$ cat config.mk
export PLATFORM = asap7
export DESIGN_NAME = regfile_wb_queue_flat
export DESIGN_NICKNAME = d
export VERILOG_FILES = /design/src/rtl/regfile_wb_queue_pkg.sv /design/src/rtl/regfile_wb_queue_if.sv /design/src/rtl/regfile_wb_queue_fwd_match.sv /design/src/rtl/regfile_wb_queue.sv /design/src/flat_wrapper.sv
export SDC_FILE = /design/constraint.sdc
export NUM_CORES = 1
export LEC_CHECK = 0
export BUFFER_PORTS_ARGS = -buffer_cell BUFx2_ASAP7_75t_R
export CORE_MARGIN = 1.5
export CORE_UTILIZATION = 30
export CORNER = BC
export CTS_BUF_LIST = BUFx4_ASAP7_75t_R BUFx8_ASAP7_75t_R
export CTS_CLUSTER_SIZE = 20
export DETAILED_ROUTE_END_ITERATION = 7
export PLACE_DENSITY = 0.52
export SLEW_MARGIN = 40
export SYNTH_ARGS = -nofsm -noshare
export SYNTH_HDL_FRONTEND = slang
export SYNTH_SLANG_ARGS = --single-unit
export TNS_END_PERCENT = 50
$ cat constraint.sdc
# times in ps, capacitances in fF
create_clock -name clk -period 320 [get_ports clk]
set_clock_uncertainty 15 [all_clocks]
set_input_delay 32 -clock clk [delete_from_list [all_inputs] [get_ports clk]]
set_output_delay 32 -clock clk [all_outputs]
set_load 1 [all_outputs]
$ cat src/rtl/regfile_wb_queue_pkg.sv
// regfile_wb_queue_pkg: types and constants shared by the write-back queue
// and the neighbouring pipeline stages.
//   WBQ_AW / WBQ_DW : register address / data widths of the 16x32 register file
//   REG_LINK/REG_PC : architectural link and program-counter register numbers
//   wbq_entry_t     : one pending register-file write {rw, data}
package regfile_wb_queue_pkg;

  localparam int WBQ_AW = 4;
  localparam int WBQ_DW = 32;

  localparam logic [WBQ_AW-1:0] REG_LINK = 4'd14;
  localparam logic [WBQ_AW-1:0] REG_PC   = 4'd15;

  typedef struct packed {
    logic [WBQ_AW-1:0] rw;
    logic [WBQ_DW-1:0] data;
  } wbq_entry_t;

endpackage

$ cat src/rtl/regfile_wb_queue_if.sv
// regfile_wb_queue_if: enqueue handshake from the completion stage.
//   in_valid : producer has a write to enqueue
//   in_ready : queue can accept this cycle
//   in_rw    : destination register
//   in_data  : result value
// master = producer, slave = write-back queue.
interface regfile_wb_queue_if #(
  parameter int AW = 4,
  parameter int DW = 32
);

  logic          in_valid;
  logic          in_ready;
  logic [AW-1:0] in_rw;
  logic [DW-1:0] in_data;

  modport master (output in_valid, output in_rw, output in_data, input in_ready);
  modport slave  (input in_valid, input in_rw, input in_data, output in_ready);

endinterface

$ cat src/rtl/regfile_wb_queue_fwd_match.sv
// wbq_fwd_match: searches the pending-write array for a register address and
// returns the youngest matching entry.
//   ents  : queue storage, indexed by slot
//   vmask : per-slot valid bits
//   head  : slot of the oldest entry
//   count : queue occupancy
//   addr  : register address being read
//   hit   : a pending write to addr exists
//   data  : value of the youngest such write
module wbq_fwd_match
  import regfile_wb_queue_pkg::*;
#(
  parameter int DEPTH = 4,
  parameter int AW    = WBQ_AW,
  parameter int DW    = WBQ_DW
) (
  input  wbq_entry_t                 ents [DEPTH],
  input  logic [DEPTH-1:0]           vmask,
  input  logic [$clog2(DEPTH)-1:0]   head,
  input  logic [$clog2(DEPTH):0]     count,
  input  logic [AW-1:0]              addr,
  output logic                       hit,
  output logic [DW-1:0]              data
);

  localparam int PW = $clog2(DEPTH);
  localparam int CW = PW + 1;

  logic [PW-1:0] idx;

  // Walk oldest to youngest so a later match overrides an earlier one.
  always_comb begin
    hit  = 1'b0;
    data = '0;
    idx  = '0;
    for (int unsigned k = 0; k < DEPTH; k++) begin
      idx = PW'(head + PW'(k));
      if ((CW'(k) < count) && vmask[idx] && (ents[idx].rw == addr)) begin
        hit  = 1'b1;
        data = ents[idx].data;
      end
    end
  end

endmodule

$ cat src/rtl/regfile_wb_queue.sv
// regfile_wb_queue: in-order FIFO of pending register-file writes, drained
// one entry per cycle into the register file's single write port.
//   clk, Reset        : clock, asynchronous active-low reset
//   enq (slave)       : enqueue handshake (in_valid/in_ready/in_rw/in_data)
//   wb_en             : register file may be written this cycle
//   flush             : synchronous discard of all queued writes
//   RegWrite/Rw/RFin  : register-file write port
//   Ra/Rb, RFout1/2   : register-file read addresses and raw read data
//   rd1/rd2           : read data after bypass
//   count/empty/full  : occupancy
// Optional feature: define WBQ_BYPASS_EN to forward pending writes onto
// rd1/rd2; otherwise the raw read data passes straight through.
module regfile_wb_queue
  import regfile_wb_queue_pkg::*;
#(
  parameter int DEPTH = 4,
  parameter int DW    = WBQ_DW,
  parameter int AW    = WBQ_AW
) (
  input  logic                   clk,
  input  logic                   Reset,
  regfile_wb_queue_if.slave      enq,
  input  logic                   wb_en,
  input  logic                   flush,
  output logic                   RegWrite,
  output logic [AW-1:0]          Rw,
  output logic [DW-1:0]          RFin,
  input  logic [AW-1:0]          Ra,
  input  logic [AW-1:0]          Rb,
  input  logic [DW-1:0]          RFout1,
  input  logic [DW-1:0]          RFout2,
  output logic [DW-1:0]          rd1,
  output logic [DW-1:0]          rd2,
  output logic [$clog2(DEPTH):0] count,
  output logic                   empty,
  output logic                   full
);

  localparam int PW = $clog2(DEPTH);
  localparam int CW = PW + 1;

  wbq_entry_t    mem [DEPTH];
  logic [PW-1:0] head;
  logic [PW-1:0] tail;
  logic [CW-1:0] cnt;
  logic          do_enq;

  assign empty        = (cnt == '0);
  assign full         = (cnt == CW'(DEPTH));
  // No fall-through: a full queue refuses input even while draining.
  assign enq.in_ready = !full && !flush;
  assign do_enq       = enq.in_valid && enq.in_ready;
  assign RegWrite     = !empty && wb_en && !flush;
  assign Rw           = mem[head].rw;
  assign RFin         = mem[head].data;
  assign count        = cnt;

  always_ff @(posedge clk or negedge Reset) begin
    if (!Reset) begin
      head <= '0;
      tail <= '0;
      cnt  <= '0;
      for (int unsigned i = 0; i < DEPTH; i++) mem[i] <= '0;
    end else if (flush) begin
      head <= '0;
      tail <= '0;
      cnt  <= '0;
    end else begin
      if (do_enq) begin
        mem[tail] <= '{rw: enq.in_rw, data: enq.in_data};
        tail      <= tail + 1'b1;
      end
      if (RegWrite) head <= head + 1'b1;
      if (do_enq && !RegWrite)      cnt <= cnt + 1'b1;
      else if (!do_enq && RegWrite) cnt <= cnt - 1'b1;
    end
  end

`ifdef WBQ_BYPASS_EN
  logic [DEPTH-1:0] vmask;
  logic             hit1;
  logic             hit2;
  logic [DW-1:0]    fwd1;
  logic [DW-1:0]    fwd2;

  // Slot i is live when its distance from head (mod DEPTH) is below count.
  always_comb begin
    vmask = '0;
    for (int unsigned i = 0; i < DEPTH; i++)
      vmask[i] = CW'(PW'(i - head)) < cnt;
  end

  wbq_fwd_match #(.DEPTH(DEPTH), .AW(AW), .DW(DW)) u_fwd1 (
    .ents(mem), .vmask(vmask), .head(head), .count(cnt), .addr(Ra),
    .hit(hit1), .data(fwd1)
  );

  wbq_fwd_match #(.DEPTH(DEPTH), .AW(AW), .DW(DW)) u_fwd2 (
    .ents(mem), .vmask(vmask), .head(head), .count(cnt), .addr(Rb),
    .hit(hit2), .data(fwd2)
  );

  assign rd1 = hit1 ? fwd1 : RFout1;
  assign rd2 = hit2 ? fwd2 : RFout2;
`else
  logic unused_raddr;
  assign unused_raddr = ^{Ra, Rb};
  assign rd1 = RFout1;
  assign rd2 = RFout2;
`endif

endmodule
$ cat src/flat_wrapper.sv
// flat-port wrapper written by rule: the top's interface ports become plain ports
module regfile_wb_queue_flat import regfile_wb_queue_pkg::*;
#(
  parameter int DEPTH = 4,
  parameter int DW    = WBQ_DW,
  parameter int AW    = WBQ_AW
)
  (clk, Reset, wb_en, flush, RegWrite, Rw, RFin, Ra, Rb, RFout1, RFout2, rd1, rd2, count, empty, full, enq_in_valid, enq_in_rw, enq_in_data, enq_in_ready);
  regfile_wb_queue_if #(.AW(AW), .DW(DW)) enq_i ();
  input  logic clk;
  input  logic Reset;
  input  logic wb_en;
  input  logic flush;
  output logic RegWrite;
  output logic [AW-1:0] Rw;
  output logic [DW-1:0] RFin;
  input  logic [AW-1:0] Ra;
  input  logic [AW-1:0] Rb;
  input  logic [DW-1:0] RFout1;
  input  logic [DW-1:0] RFout2;
  output logic [DW-1:0] rd1;
  output logic [DW-1:0] rd2;
  output logic [$clog2(DEPTH):0] count;
  output logic empty;
  output logic full;
  input wire logic [$bits(enq_i.in_valid)-1:0] enq_in_valid;
  input wire logic [$bits(enq_i.in_rw)-1:0] enq_in_rw;
  input wire logic [$bits(enq_i.in_data)-1:0] enq_in_data;
  output wire logic [$bits(enq_i.in_ready)-1:0] enq_in_ready;
  assign enq_i.in_valid = enq_in_valid;
  assign enq_i.in_rw = enq_in_rw;
  assign enq_i.in_data = enq_in_data;
  assign enq_in_ready = enq_i.in_ready;
  regfile_wb_queue #(.DEPTH(DEPTH), .DW(DW), .AW(AW)) u_core (.clk(clk), .Reset(Reset), .enq(enq_i), .wb_en(wb_en), .flush(flush), .RegWrite(RegWrite), .Rw(Rw), .RFin(RFin), .Ra(Ra), .Rb(Rb), .RFout1(RFout1), .RFout2(RFout2), .rd1(rd1), .rd2(rd2), .count(count), .empty(empty), .full(full));
endmodule
==> key figures, run 1 <==
Critical path
  • Reg-to-reg endpoint: u_core.count[2]
  • Worst path required time: 273 ps
  • Crit path from: u_core.head[0]
  • Critical path endpoint category: output port
  • Reg-to-reg startpoint: u_core.count[0]
  • Crit path to: RFin[14]
  • Critical path arrival: 266 ps
  • Worst reg2reg path depth: 8
  • Startpoint Class: flip-flop
  • CP Max Fanout: 84
  • CP Class: reg -> out
  • Internal reg-to-reg setup slack: 55 ps

STA
  • Endpoints failing setup: 0
  • Max-slew violations: 0
  • Setup TNS: 0 ps
  • Final period demand of the worst path: 313 ps
  • WHS: 3.77 ps
  • Slew headroom: 47.5%
  • Fmax: 3200 MHz
  • Hold Vio Cnt, Final: 0
  • Worst-margin pin slew: 168 ps
  • Post-route clock period utilization: 97.8%
  • RSZ-0062 raised after global routing: false

CTS
  • H-tree levels: 4
  • Maximum clock insertion buffer count: 2
  • Worst-skew pair later-pin latency: 61 ps
  • Root Driver: BUFx4
  • CTS resizes: 0
  • Post-CTS setup buffer count: 0
  • CTS sink count: 151
  • TritonCTS Buffers: 17
  • Clock-pin slew on the worst setup and hold paths: 15 ps
  • CTS tree: built

Placement
  • Hpwl dp: 1.86 mm
  • Port Buffer Count: 83
  • Placed instance count: 1221
  • Gpl congestion: 0.533

Power and ir drop
  • Peak supply drop: 5150 uV
  • Total power: 3.54 mW
  • Leakage power: 67.6 nW
  • PwrDens: 24600 nW/um^2

Hold path
  • Hold Path Class: in -> reg

Die
  • Starting Density: 30.4%
  • Die footprint: 552 um^2
  • Num rows: 75
  • Core Area: 414 um^2
  • Die Span Y: 23.5 um
  • Die Wd: 23.5 um
  • I/O pin count: 220

Drt
  • Drc violations: 0
  • DR pass1 iterations: 4
  • DR WL/cell: 2.44 um
  • DRT antenna net count: 0
  • Iter 0 DRT Violations: 215
  • Vias: 9516
  • Vias/cell: 7.10
  • Routed WL: 3.27 mm

Synth
  • Largest cells by area after synthesis: DFFASRHQNx1 (45%), AO21x1 (11%), AND4x1 (9.0%)
  • Most frequent cells after synthesis: AO21x1 (153), INVx1 (153), DFFASRHQNx1 (151)
  • Synthesized netlist cell count: 967
  • Mapped cell area: 126 um^2
  • Synth area leader: DFFASRHQNx1
  • Primary FF master, synth: DFFASRHQNx1
  • Post-synth ARST share: 100%
  • Post-synth cell types: 32
  • #FFs+latches synth: 151
  • YS warnings: 1
  • Yosys top cell area share: 45.4%
  • Syn_area_per_cell: 0.130 um^2
  • Post-synthesis sequential area ratio: 45.4%

GRT
  • Total track usage: 7.08%
  • Pin count of the biggest net entering global routing: 111
  • Vias in the first global route: 8631
  • Gr ovfl total: 0
  • First-pass GRT wire length: 4.94 mm

Final layout
  • Final nets: 1291
  • Final Core Density: 34.8%
  • Layout Cells excl Fill: 1340
  • Number of diodes: 0
  • Layout cell share with drive strength beyond 1: 28.7%
  • Filler instances: 2125
  • Layout area overhead: 14.4%

Job
  • MaxCap Viol Count: 0

Status
  • Status: complete, no violations
## per-stage QoR
stage	cell area [um^2]	worst slack (ps)
after global routing	144	5.34
after global placement	133	73.6
after floorplan	133	67.5
final	144	7.09
after detailed placement	133	71.5
after CTS	144	31.9
## per-layer routing
metal  up-vias  GRT usage [%]  routed length (um)
M7           -              0                   0
M6           0          0.352                  16
M5          38           2.02                 103
M4         144           1.92                 294
M3         537           13.1                1500
M2        5313           17.6                1360
M1        3484              -                   -
## cell families (layout without fill, tap and decap cells)
kind of cell | Yosys count | in the layout | synth area share [%]
AO/OA/AOI/OAI | 266 | 266 | 20.4
XOR/XNOR | 2 | 2 | 0.266
adder cells (fa/ha/maj) | 1 | 1 | 0.162
buffers and inverters | 308 | 381 | 15.5
flip-flops | 151 | 151 | 45.4
other | 1 | 151 | 0.0347
AND/OR/NAND/NOR | 238 | 238 | 18.3
## state kept, by name, indices dropped and copies added (netlist names)
register / count
u_core.mem: 144
u_core.head: 2
u_core.tail: 2
u_core.count: 3
## what timing repair did
action / CTS / global route
setup endpoints to repair: 0 / 0
hold buffers: 86 / 1
endpoints found under the hold margin: 185 / 1
## critical path: stages (launching register included)
cell,delay (ps)
DFFASRHQNx1,53
BUFx24,29
OA211x2,48
AO21x1,16
BUFx2,14
## power by group
part,leakage [nW],switching [mW],internal [mW],total (mW)
registers,16.6,0.185,1.13,1.31
clock network,3.90,0.271,0.342,0.613
logic,47.2,0.815,0.803,1.62
## layout make-up
| class | count | area (um^2) | area share (%) |
|---|---|---|---|
| Clock buffer | 25 | 4.16 | 2.88 |
| Clock inverter | 7 | 0.496 | 0.344 |
| Inverter | 155 | 6.85 | 4.75 |
| Multi-Input combinational cell | 507 | 49.3 | 34.2 |
| Sequential cell | 151 | 57.2 | 39.7 |
| Tap cell | 150 | 4.37 | 3.03 |
| Tie cell | 151 | 6.60 | 4.58 |
| Timing Repair Buffer | 194 | 15.2 | 10.5 |
## cells in the final DEF (no fill, tap or decap)
| cell type | netlist | layout |
|---|---|---|
| TIEHIx1 | 1 | 151 |
| AND3x1 | 4 | 4 |
| AO221x1 | 1 | 1 |
| AOI21x1 | 2 | 2 |
| BUFx3 | 4 | 18 |
| INVx1 | 153 | 153 |
| XNOR2x1 | 1 | 1 |
| BUFx24 | 0 | 1 |
| OR2x2 | 1 | 1 |
| XOR2x2 | 1 | 1 |
| NAND2x1 | 38 | 38 |
| AND2x4 | 1 | 1 |
| DFFASRHQNx1 | 151 | 151 |
| AND4x1 | 111 | 111 |
| AO211x2 | 1 | 1 |
| FAx1 | 1 | 1 |
| NOR2x1 | 39 | 39 |
| BUFx8 | 0 | 22 |
| AO32x1 | 2 | 2 |
| OA211x2 | 38 | 38 |
| OA21x2 | 36 | 36 |
| BUFx4 | 0 | 3 |
| AND2x2 | 4 | 4 |
| BUFx2 | 132 | 169 |
| OAI21x1 | 2 | 2 |
| INVx4 | 1 | 3 |
| INVx2 | 0 | 3 |
| INVx3 | 1 | 3 |
| AO21x2 | 30 | 30 |
| AO21x1 | 153 | 153 |
| OR3x1 | 4 | 4 |
| OA33x2 | 1 | 1 |
| OR4x1 | 36 | 36 |
| BUFx6f | 9 | 6 |
## worst min path at each step
| stage | end | startpoint | depth (start not counted) | slack [ps] |
|---|---|---|---|---|
| after detailed placement | u_core.mem[79] | Reset | 1 | 30 |
| after global routing | u_core.mem[21] | enq_in_data[21] | 4 | 0.1 |
| after CTS | u_core.mem[21] | enq_in_data[21] | 4 | 0.01 |
| after floorplan | u_core.count[0] | Reset | 0 | 0.1 |
| after global placement | u_core.mem[115] | Reset | 1 | 31 |
| final | u_core.mem[19] | enq_in_data[19] | 4 | 4 |
Power figures use the tool's default switching activity.
==> run 2, diff against run 1 <==
--- a/config.mk
+++ b/config.mk
@@ -13,6 +13,7 @@
 export CTS_CLUSTER_SIZE = 20
 export DETAILED_ROUTE_END_ITERATION = 7
 export PLACE_DENSITY = 0.52
+export SETUP_SLACK_MARGIN = 40.0
 export SLEW_MARGIN = 40
 export SYNTH_ARGS = -nofsm -noshare
 export SYNTH_HDL_FRONTEND = slang
==> key figures, run 2 (synthesis results as in run 1) <==
Hold path
  • Hold Path Class: in -> reg
  • HP Start: enq_in_data[19]
  • Hold-critical path depth: 4
  • Hold EP: u_core.mem[19]

Drt
  • Vias/cell: 7.25
  • M2 WL: 1.43 mm
  • DR WL/cell: 2.54 um
  • DRT antenna net count: 0
  • Routed WL: 3.42 mm
  • DR pass1 iterations: 4
  • M3 wire length: 1.56 mm
  • Iter 0 DRT Violations: 196
  • M4 WL post-DR: 303 um
  • Drc violations: 0
  • Vias: 9752

Die
  • Die Span Y: 23.5 um
  • Core Area: 414 um^2
  • Starting Density: 30.4%
  • I/O pin count: 220
  • Die footprint: 552 um^2
  • Die Wd: 23.5 um
  • Num rows: 75

Power and ir drop
  • Leakage power: 70.4 nW
  • Gate power share: 47.1%
  • Internal power: 2.33 mW
  • Clock network fraction of total power: 16.8%
  • PwrDens: 25000 nW/um^2
  • Switching part of the total: 36.1%
  • Switching pwr: 1.32 mW
  • Reg power frac: 36.1%
  • Peak supply drop: 4620 uV

Placement
  • Gpl congestion: 0.533
  • Hpwl dp: 1.86 mm
  • Port Buffer Count: 83

Final layout
  • Layout area overhead: 15.8%
  • Leading cell type in the layout, fill and taps excluded: BUFx2
  • Number of diodes: 0
  • Area of the multi-input gates: 49.8 um^2
  • Commonest non-fill, non-tap cells in the layout: BUFx2 (168), INVx1 (153), AO21x1 (153), DFFASRHQNx1 (151), TIEHIx1 (151)
  • Largest register FFs: 144
  • Final nets: 1297
  • Filler instances: 2124
  • Register area: 57.2 um^2
  • Layout cell share with drive strength beyond 1: 29.7%
  • Largest Register: u_core.mem

CTS
  • Worst-skew pair later-pin latency: 60 ps
  • H-tree levels: 4
  • CTS tree: built
  • Maximum clock insertion buffer count: 2
  • CTS sink count: 151
  • Clock-pin slew on the worst setup and hold paths: 14 ps
  • TritonCTS Buffers: 17
  • Root Driver: BUFx4

Critical path
  • Buf/Inv on CP: 3
  • CP Max Fanout: 42
  • Reg-to-reg endpoint: u_core.count[2]
  • Internal reg-to-reg setup slack: 56 ps
  • Crit-path slowest cell: OA211x2
  • Delay-heaviest family, CP: compound AO/OA/AOI/OAI gates
  • Startpoint Class: flip-flop
  • Worst reg2reg path depth: 8
  • Reg-to-reg startpoint: u_core.count[0]
  • Worst path required time: 273 ps
  • CP Class: reg -> out
  • Cell Chain, Critical Path: BUFx6f > BUFx24 > OA211x2 > AO21x1 > BUFx2
  • Critical path arrival: 259 ps
  • Critical path endpoint category: output port
  • Biggest cell delay along the critical path: 45 ps

STA
  • Final period demand of the worst path: 306 ps
  • Post-route clock period utilization: 95.7%
  • RSZ-0062 raised after global routing: true
  • Worst-margin pin slew: 174 ps
  • Max-slew violations: 0
  • Slew headroom: 45.5%
  • Endpoints failing setup: 0
  • WHS: 3.57 ps
  • Hold Vio Cnt, Final: 0
  • Setup TNS: 0 ps
  • Fmax: 3260 MHz

GRT
  • First-pass GRT wire length: 5.04 mm
  • Gr ovfl total: 0
  • Vias in the first global route: 8727
  • Total track usage: 7.25%
  • Pin count of the biggest net entering global routing: 111

Status
  • Status: complete, no violations

Job
  • MaxCap Viol Count: 0
[run 2: cell count changes in the layout (fill, tap and decap cells not counted)]
cell	previous run	this run
BUFx16f	0	2
BUFx2	169	168
BUFx4f	0	1
BUFx5	0	1
BUFx6f	6	7
BUFx8	22	24
NAND2x1	38	30
NAND2x2	0	8
[run 2: how the worst max path moves through the flow]
stage / startpoint / to / slack [ps] / cells past startpoint
2_1_floorplan: u_core.count[0] / u_core.count[2] / 67 / 8
3_3_place_gp: u_core.count[2] / u_core.count[2] / 74 / 7
3_5_place_dp: flush / u_core.count[2] / 71 / 8
4_1_cts: u_core.head[1] / RFin[18] / 41 / 5
5_1_grt: u_core.head[0] / Rw[1] / 13 / 5
6_report: u_core.head[0] / Rw[1] / 14 / 5
[run 2: layout make-up]
cell class	count	area share, %
inverters	155	4.69
clock inverters	7	0.339
repair buffers	200	11.3
well taps	150	3.00
tie cells	151	4.52
multi-input cells	507	34.1
flip-flops and latches	151	39.2
clock buffers	25	2.85
[run 2: metrics by stage]
stage	power, mW	cells	util (%)	area [um^2]	setup WS (ps)
detailed placement	2.92	1221	32.2	133	71.5
global route	3.79	1346	35.2	146	13.1
finish	3.65	1346	35.2	146	13.7
global placement	2.92	1221	32.2	133	73.6
CTS	3.61	1343	35.0	145	41.1
floorplan	2.60	1117	-	133	67.5
[run 2: what timing repair did]
| item | in CTS | in global routing |
|---|---|---|
| gates resized for setup | 3 | 14 |
| gates cloned | 2 | 2 |
| hold buffers | 86 | 1 |
| hold endpoints to repair | 185 | 1 |
| pin swaps | 0 | 9 |
| setup buffers | 2 | 0 |
| endpoints found under the setup margin | 12 | 36 |
[run 2: metal layers]
metal	global-route usage (%)	share of wire (%)
M4	1.92	8.9
M5	2.02	3.0
M2	18.0	42
M6	0.352	0.47
M3	13.5	46
M7	0	0
[run 2: power by group through the flow]
| stage | Sequential, mW | Combinational (mW) | Clock, mW |
|---|---|---|---|
| after detailed placement | 1.33 | 1.59 | 0 |
| final | 1.32 | 1.72 | 0.613 |
| after CTS | 1.31 | 1.68 | 0.620 |
| after floorplan | 1.31 | 1.29 | 0 |
| after global routing | 1.34 | 1.81 | 0.643 |
| after global placement | 1.33 | 1.59 | 0 |
[run 2: tightest hold or removal path, cell delays in order]
cell,delay (ps)
BUFx2,10
BUFx2,12
OR4x1,11
OA21x2,12
==> run 3, diff against run 2 <==
--- a/config.mk
+++ b/config.mk
@@ -7,12 +7,12 @@
 export LEC_CHECK = 0
 export BUFFER_PORTS_ARGS = -buffer_cell BUFx2_ASAP7_75t_R
 export CORE_MARGIN = 1.5
-export CORE_UTILIZATION = 30
+export CORE_UTILIZATION = 50
 export CORNER = BC
-export CTS_BUF_LIST = BUFx4_ASAP7_75t_R BUFx8_ASAP7_75t_R
+export CTS_BUF_LIST = BUFx8_ASAP7_75t_R
 export CTS_CLUSTER_SIZE = 20
 export DETAILED_ROUTE_END_ITERATION = 7
-export PLACE_DENSITY = 0.52
+export PLACE_DENSITY = 0.76
 export SETUP_SLACK_MARGIN = 40.0
 export SLEW_MARGIN = 40
 export SYNTH_ARGS = -nofsm -noshare
==> key figures, run 3 (synthesis results as in run 1) <==
Placement
  • Gpl congestion: 0.535
  • Hpwl dp: 1.60 mm
  • Port Buffer Count: 83

GRT
  • Vias in the first global route: 8416
  • Total track usage: 9.12%
  • Pin count of the biggest net entering global routing: 111
  • Gr ovfl total: 0
  • First-pass GRT wire length: 4.34 mm

STA
  • RSZ-0062 raised after global routing: false
  • Final period demand of the worst path: 279 ps
  • Worst-margin pin slew: 175 ps
  • Post-route clock period utilization: 87.2%
  • Slew headroom: 45.4%
  • Hold Vio Cnt, Final: 0
  • Max-slew violations: 0
  • Endpoints failing setup: 0
  • Fmax: 3580 MHz
  • Setup TNS: 0 ps

Critical path
  • Biggest cell delay along the critical path: 47 ps
  • Critical path endpoint category: output port
  • CP Class: reg -> out
  • Crit-path slowest cell: DFFASRHQNx1
  • Startpoint Class: flip-flop
  • Delay-heaviest family, CP: compound AO/OA/AOI/OAI gates
  • Worst path required time: 273 ps
  • Critical path arrival: 232 ps
  • Buf/Inv on CP: 2
  • CP Max Fanout: 66
  • Cell Chain, Critical Path: BUFx6f > OA211x2 > AO21x1 > BUFx2

Final layout
  • Final nets: 1243
  • Commonest non-fill, non-tap cells in the layout: INVx1 (154), AO21x1 (153), DFFASRHQNx1 (151), TIEHIx1 (151), BUFx2 (124)
  • Largest Register: u_core.mem
  • Number of diodes: 0
  • Leading cell type in the layout, fill and taps excluded: INVx1
  • Layout area overhead: 10.2%
  • Largest register FFs: 144
  • Final Core Density: 56.1%
  • Layout cell share with drive strength beyond 1: 25.7%

Die
  • Starting Density: 50.9%
  • I/O pin count: 220
  • Die Wd: 18.9 um
  • Core Area: 248 um^2
  • Num rows: 58
  • Die Span Y: 18.9 um
  • Die footprint: 357 um^2

Drt
  • DR pass1 iterations: 4
  • Vias/cell: 7.48
  • Routed WL: 2.72 mm
  • Vias: 9406
  • Drc violations: 0
  • Iter 0 DRT Violations: 223
  • DRT antenna net count: 0
  • DR WL/cell: 2.16 um

CTS
  • Root Driver: BUFx8
  • TritonCTS Buffers: 17
  • Worst-skew pair later-pin latency: 49 ps
  • H-tree levels: 4
  • CTS sink count: 151
  • Maximum clock insertion buffer count: 2
  • Clock-pin slew on the worst setup and hold paths: 14 ps
  • Post-CTS setup buffer count: 0
  • CTS tree: built

Power and ir drop
  • Leakage power: 64.3 nW
  • Peak supply drop: 7330 uV
  • PwrDens: 24700 nW/um^2

Job
  • MaxCap Viol Count: 0

Hold path
  • Hold Path Class: in -> async

Status
  • Status: complete, no violations
==> run 3: per-layer routing <==
metal | vias up | track usage, % | wire length [um]
M1 | 3389 | - | -
M2 | 5145 | 22.1 | 966
M3 | 675 | 17.8 | 1310
M4 | 167 | 2.44 | 358
M5 | 30 | 2.13 | 80
M6 | 0 | 0.307 | 3
M7 | - | 0 | 0
==> run 3: worst paths after layout <==
check / from / cells after the start / slack [ps] / end
max reg2reg: u_core.count[1] / 5 / 57 / u_core.mem[48]
max: u_core.head[0] / 4 / 41 / RFin[9]
max in group asynchronous: Reset / 3 / 189 / u_core.mem[38]
min in group clk: flush / 4 / 6 / u_core.head[1]
min reg2reg: u_core.mem[108] / 2 / 33 / u_core.mem[108]
min: Reset / 2 / 4 / u_core.mem[80]
==> run 3: per-stage QoR <==
stage	hold WS, ps	total power, mW	worst slack [ps]	instance area, um^2	instances
6_report	4.02	3.44	40.8	139	1258
5_1_grt	5.13	3.56	40.2	139	1258
4_1_cts	4.20	3.44	44.6	139	1258
3_5_place_dp	32.3	2.88	66.2	132	1184
3_3_place_gp	32.3	2.86	67.6	132	1184
2_1_floorplan	0.0965	2.60	67.5	133	1117
==> run 3: timing repair <==
item / in CTS / in global routing
endpoints found under the setup margin: 0 / 25
resized for setup: 0 / 2
hold buffers: 42 / 0
endpoints found under the hold margin: 138 / 0
==> run 3: cell type report <==
class	instances	area (um^2)
Multi-Input combinational cell	507	49.4
Fill cell	1363	109
Tie cell	151	6.60
Clock buffer	18	3.15
Sequential cell	151	57.2
Timing Repair Buffer	146	11.4
Tap cell	116	3.38
Inverter	155	6.85
Clock inverter	14	1.01
==> run 3: power breakdown <==
group | total (mW) | internal [mW] | switching, mW
logic | 1.57 | 0.781 | 0.789
registers | 1.32 | 1.13 | 0.188
clock network | 0.552 | 0.273 | 0.279
==> run 3: worst reg2reg max path, stage by stage (launching register included) <==
cell         delay [ps]
DFFASRHQNx1          55
NAND2x1              25
OA211x2              29
BUFx3                48
AND4x1               63
AO21x2               13
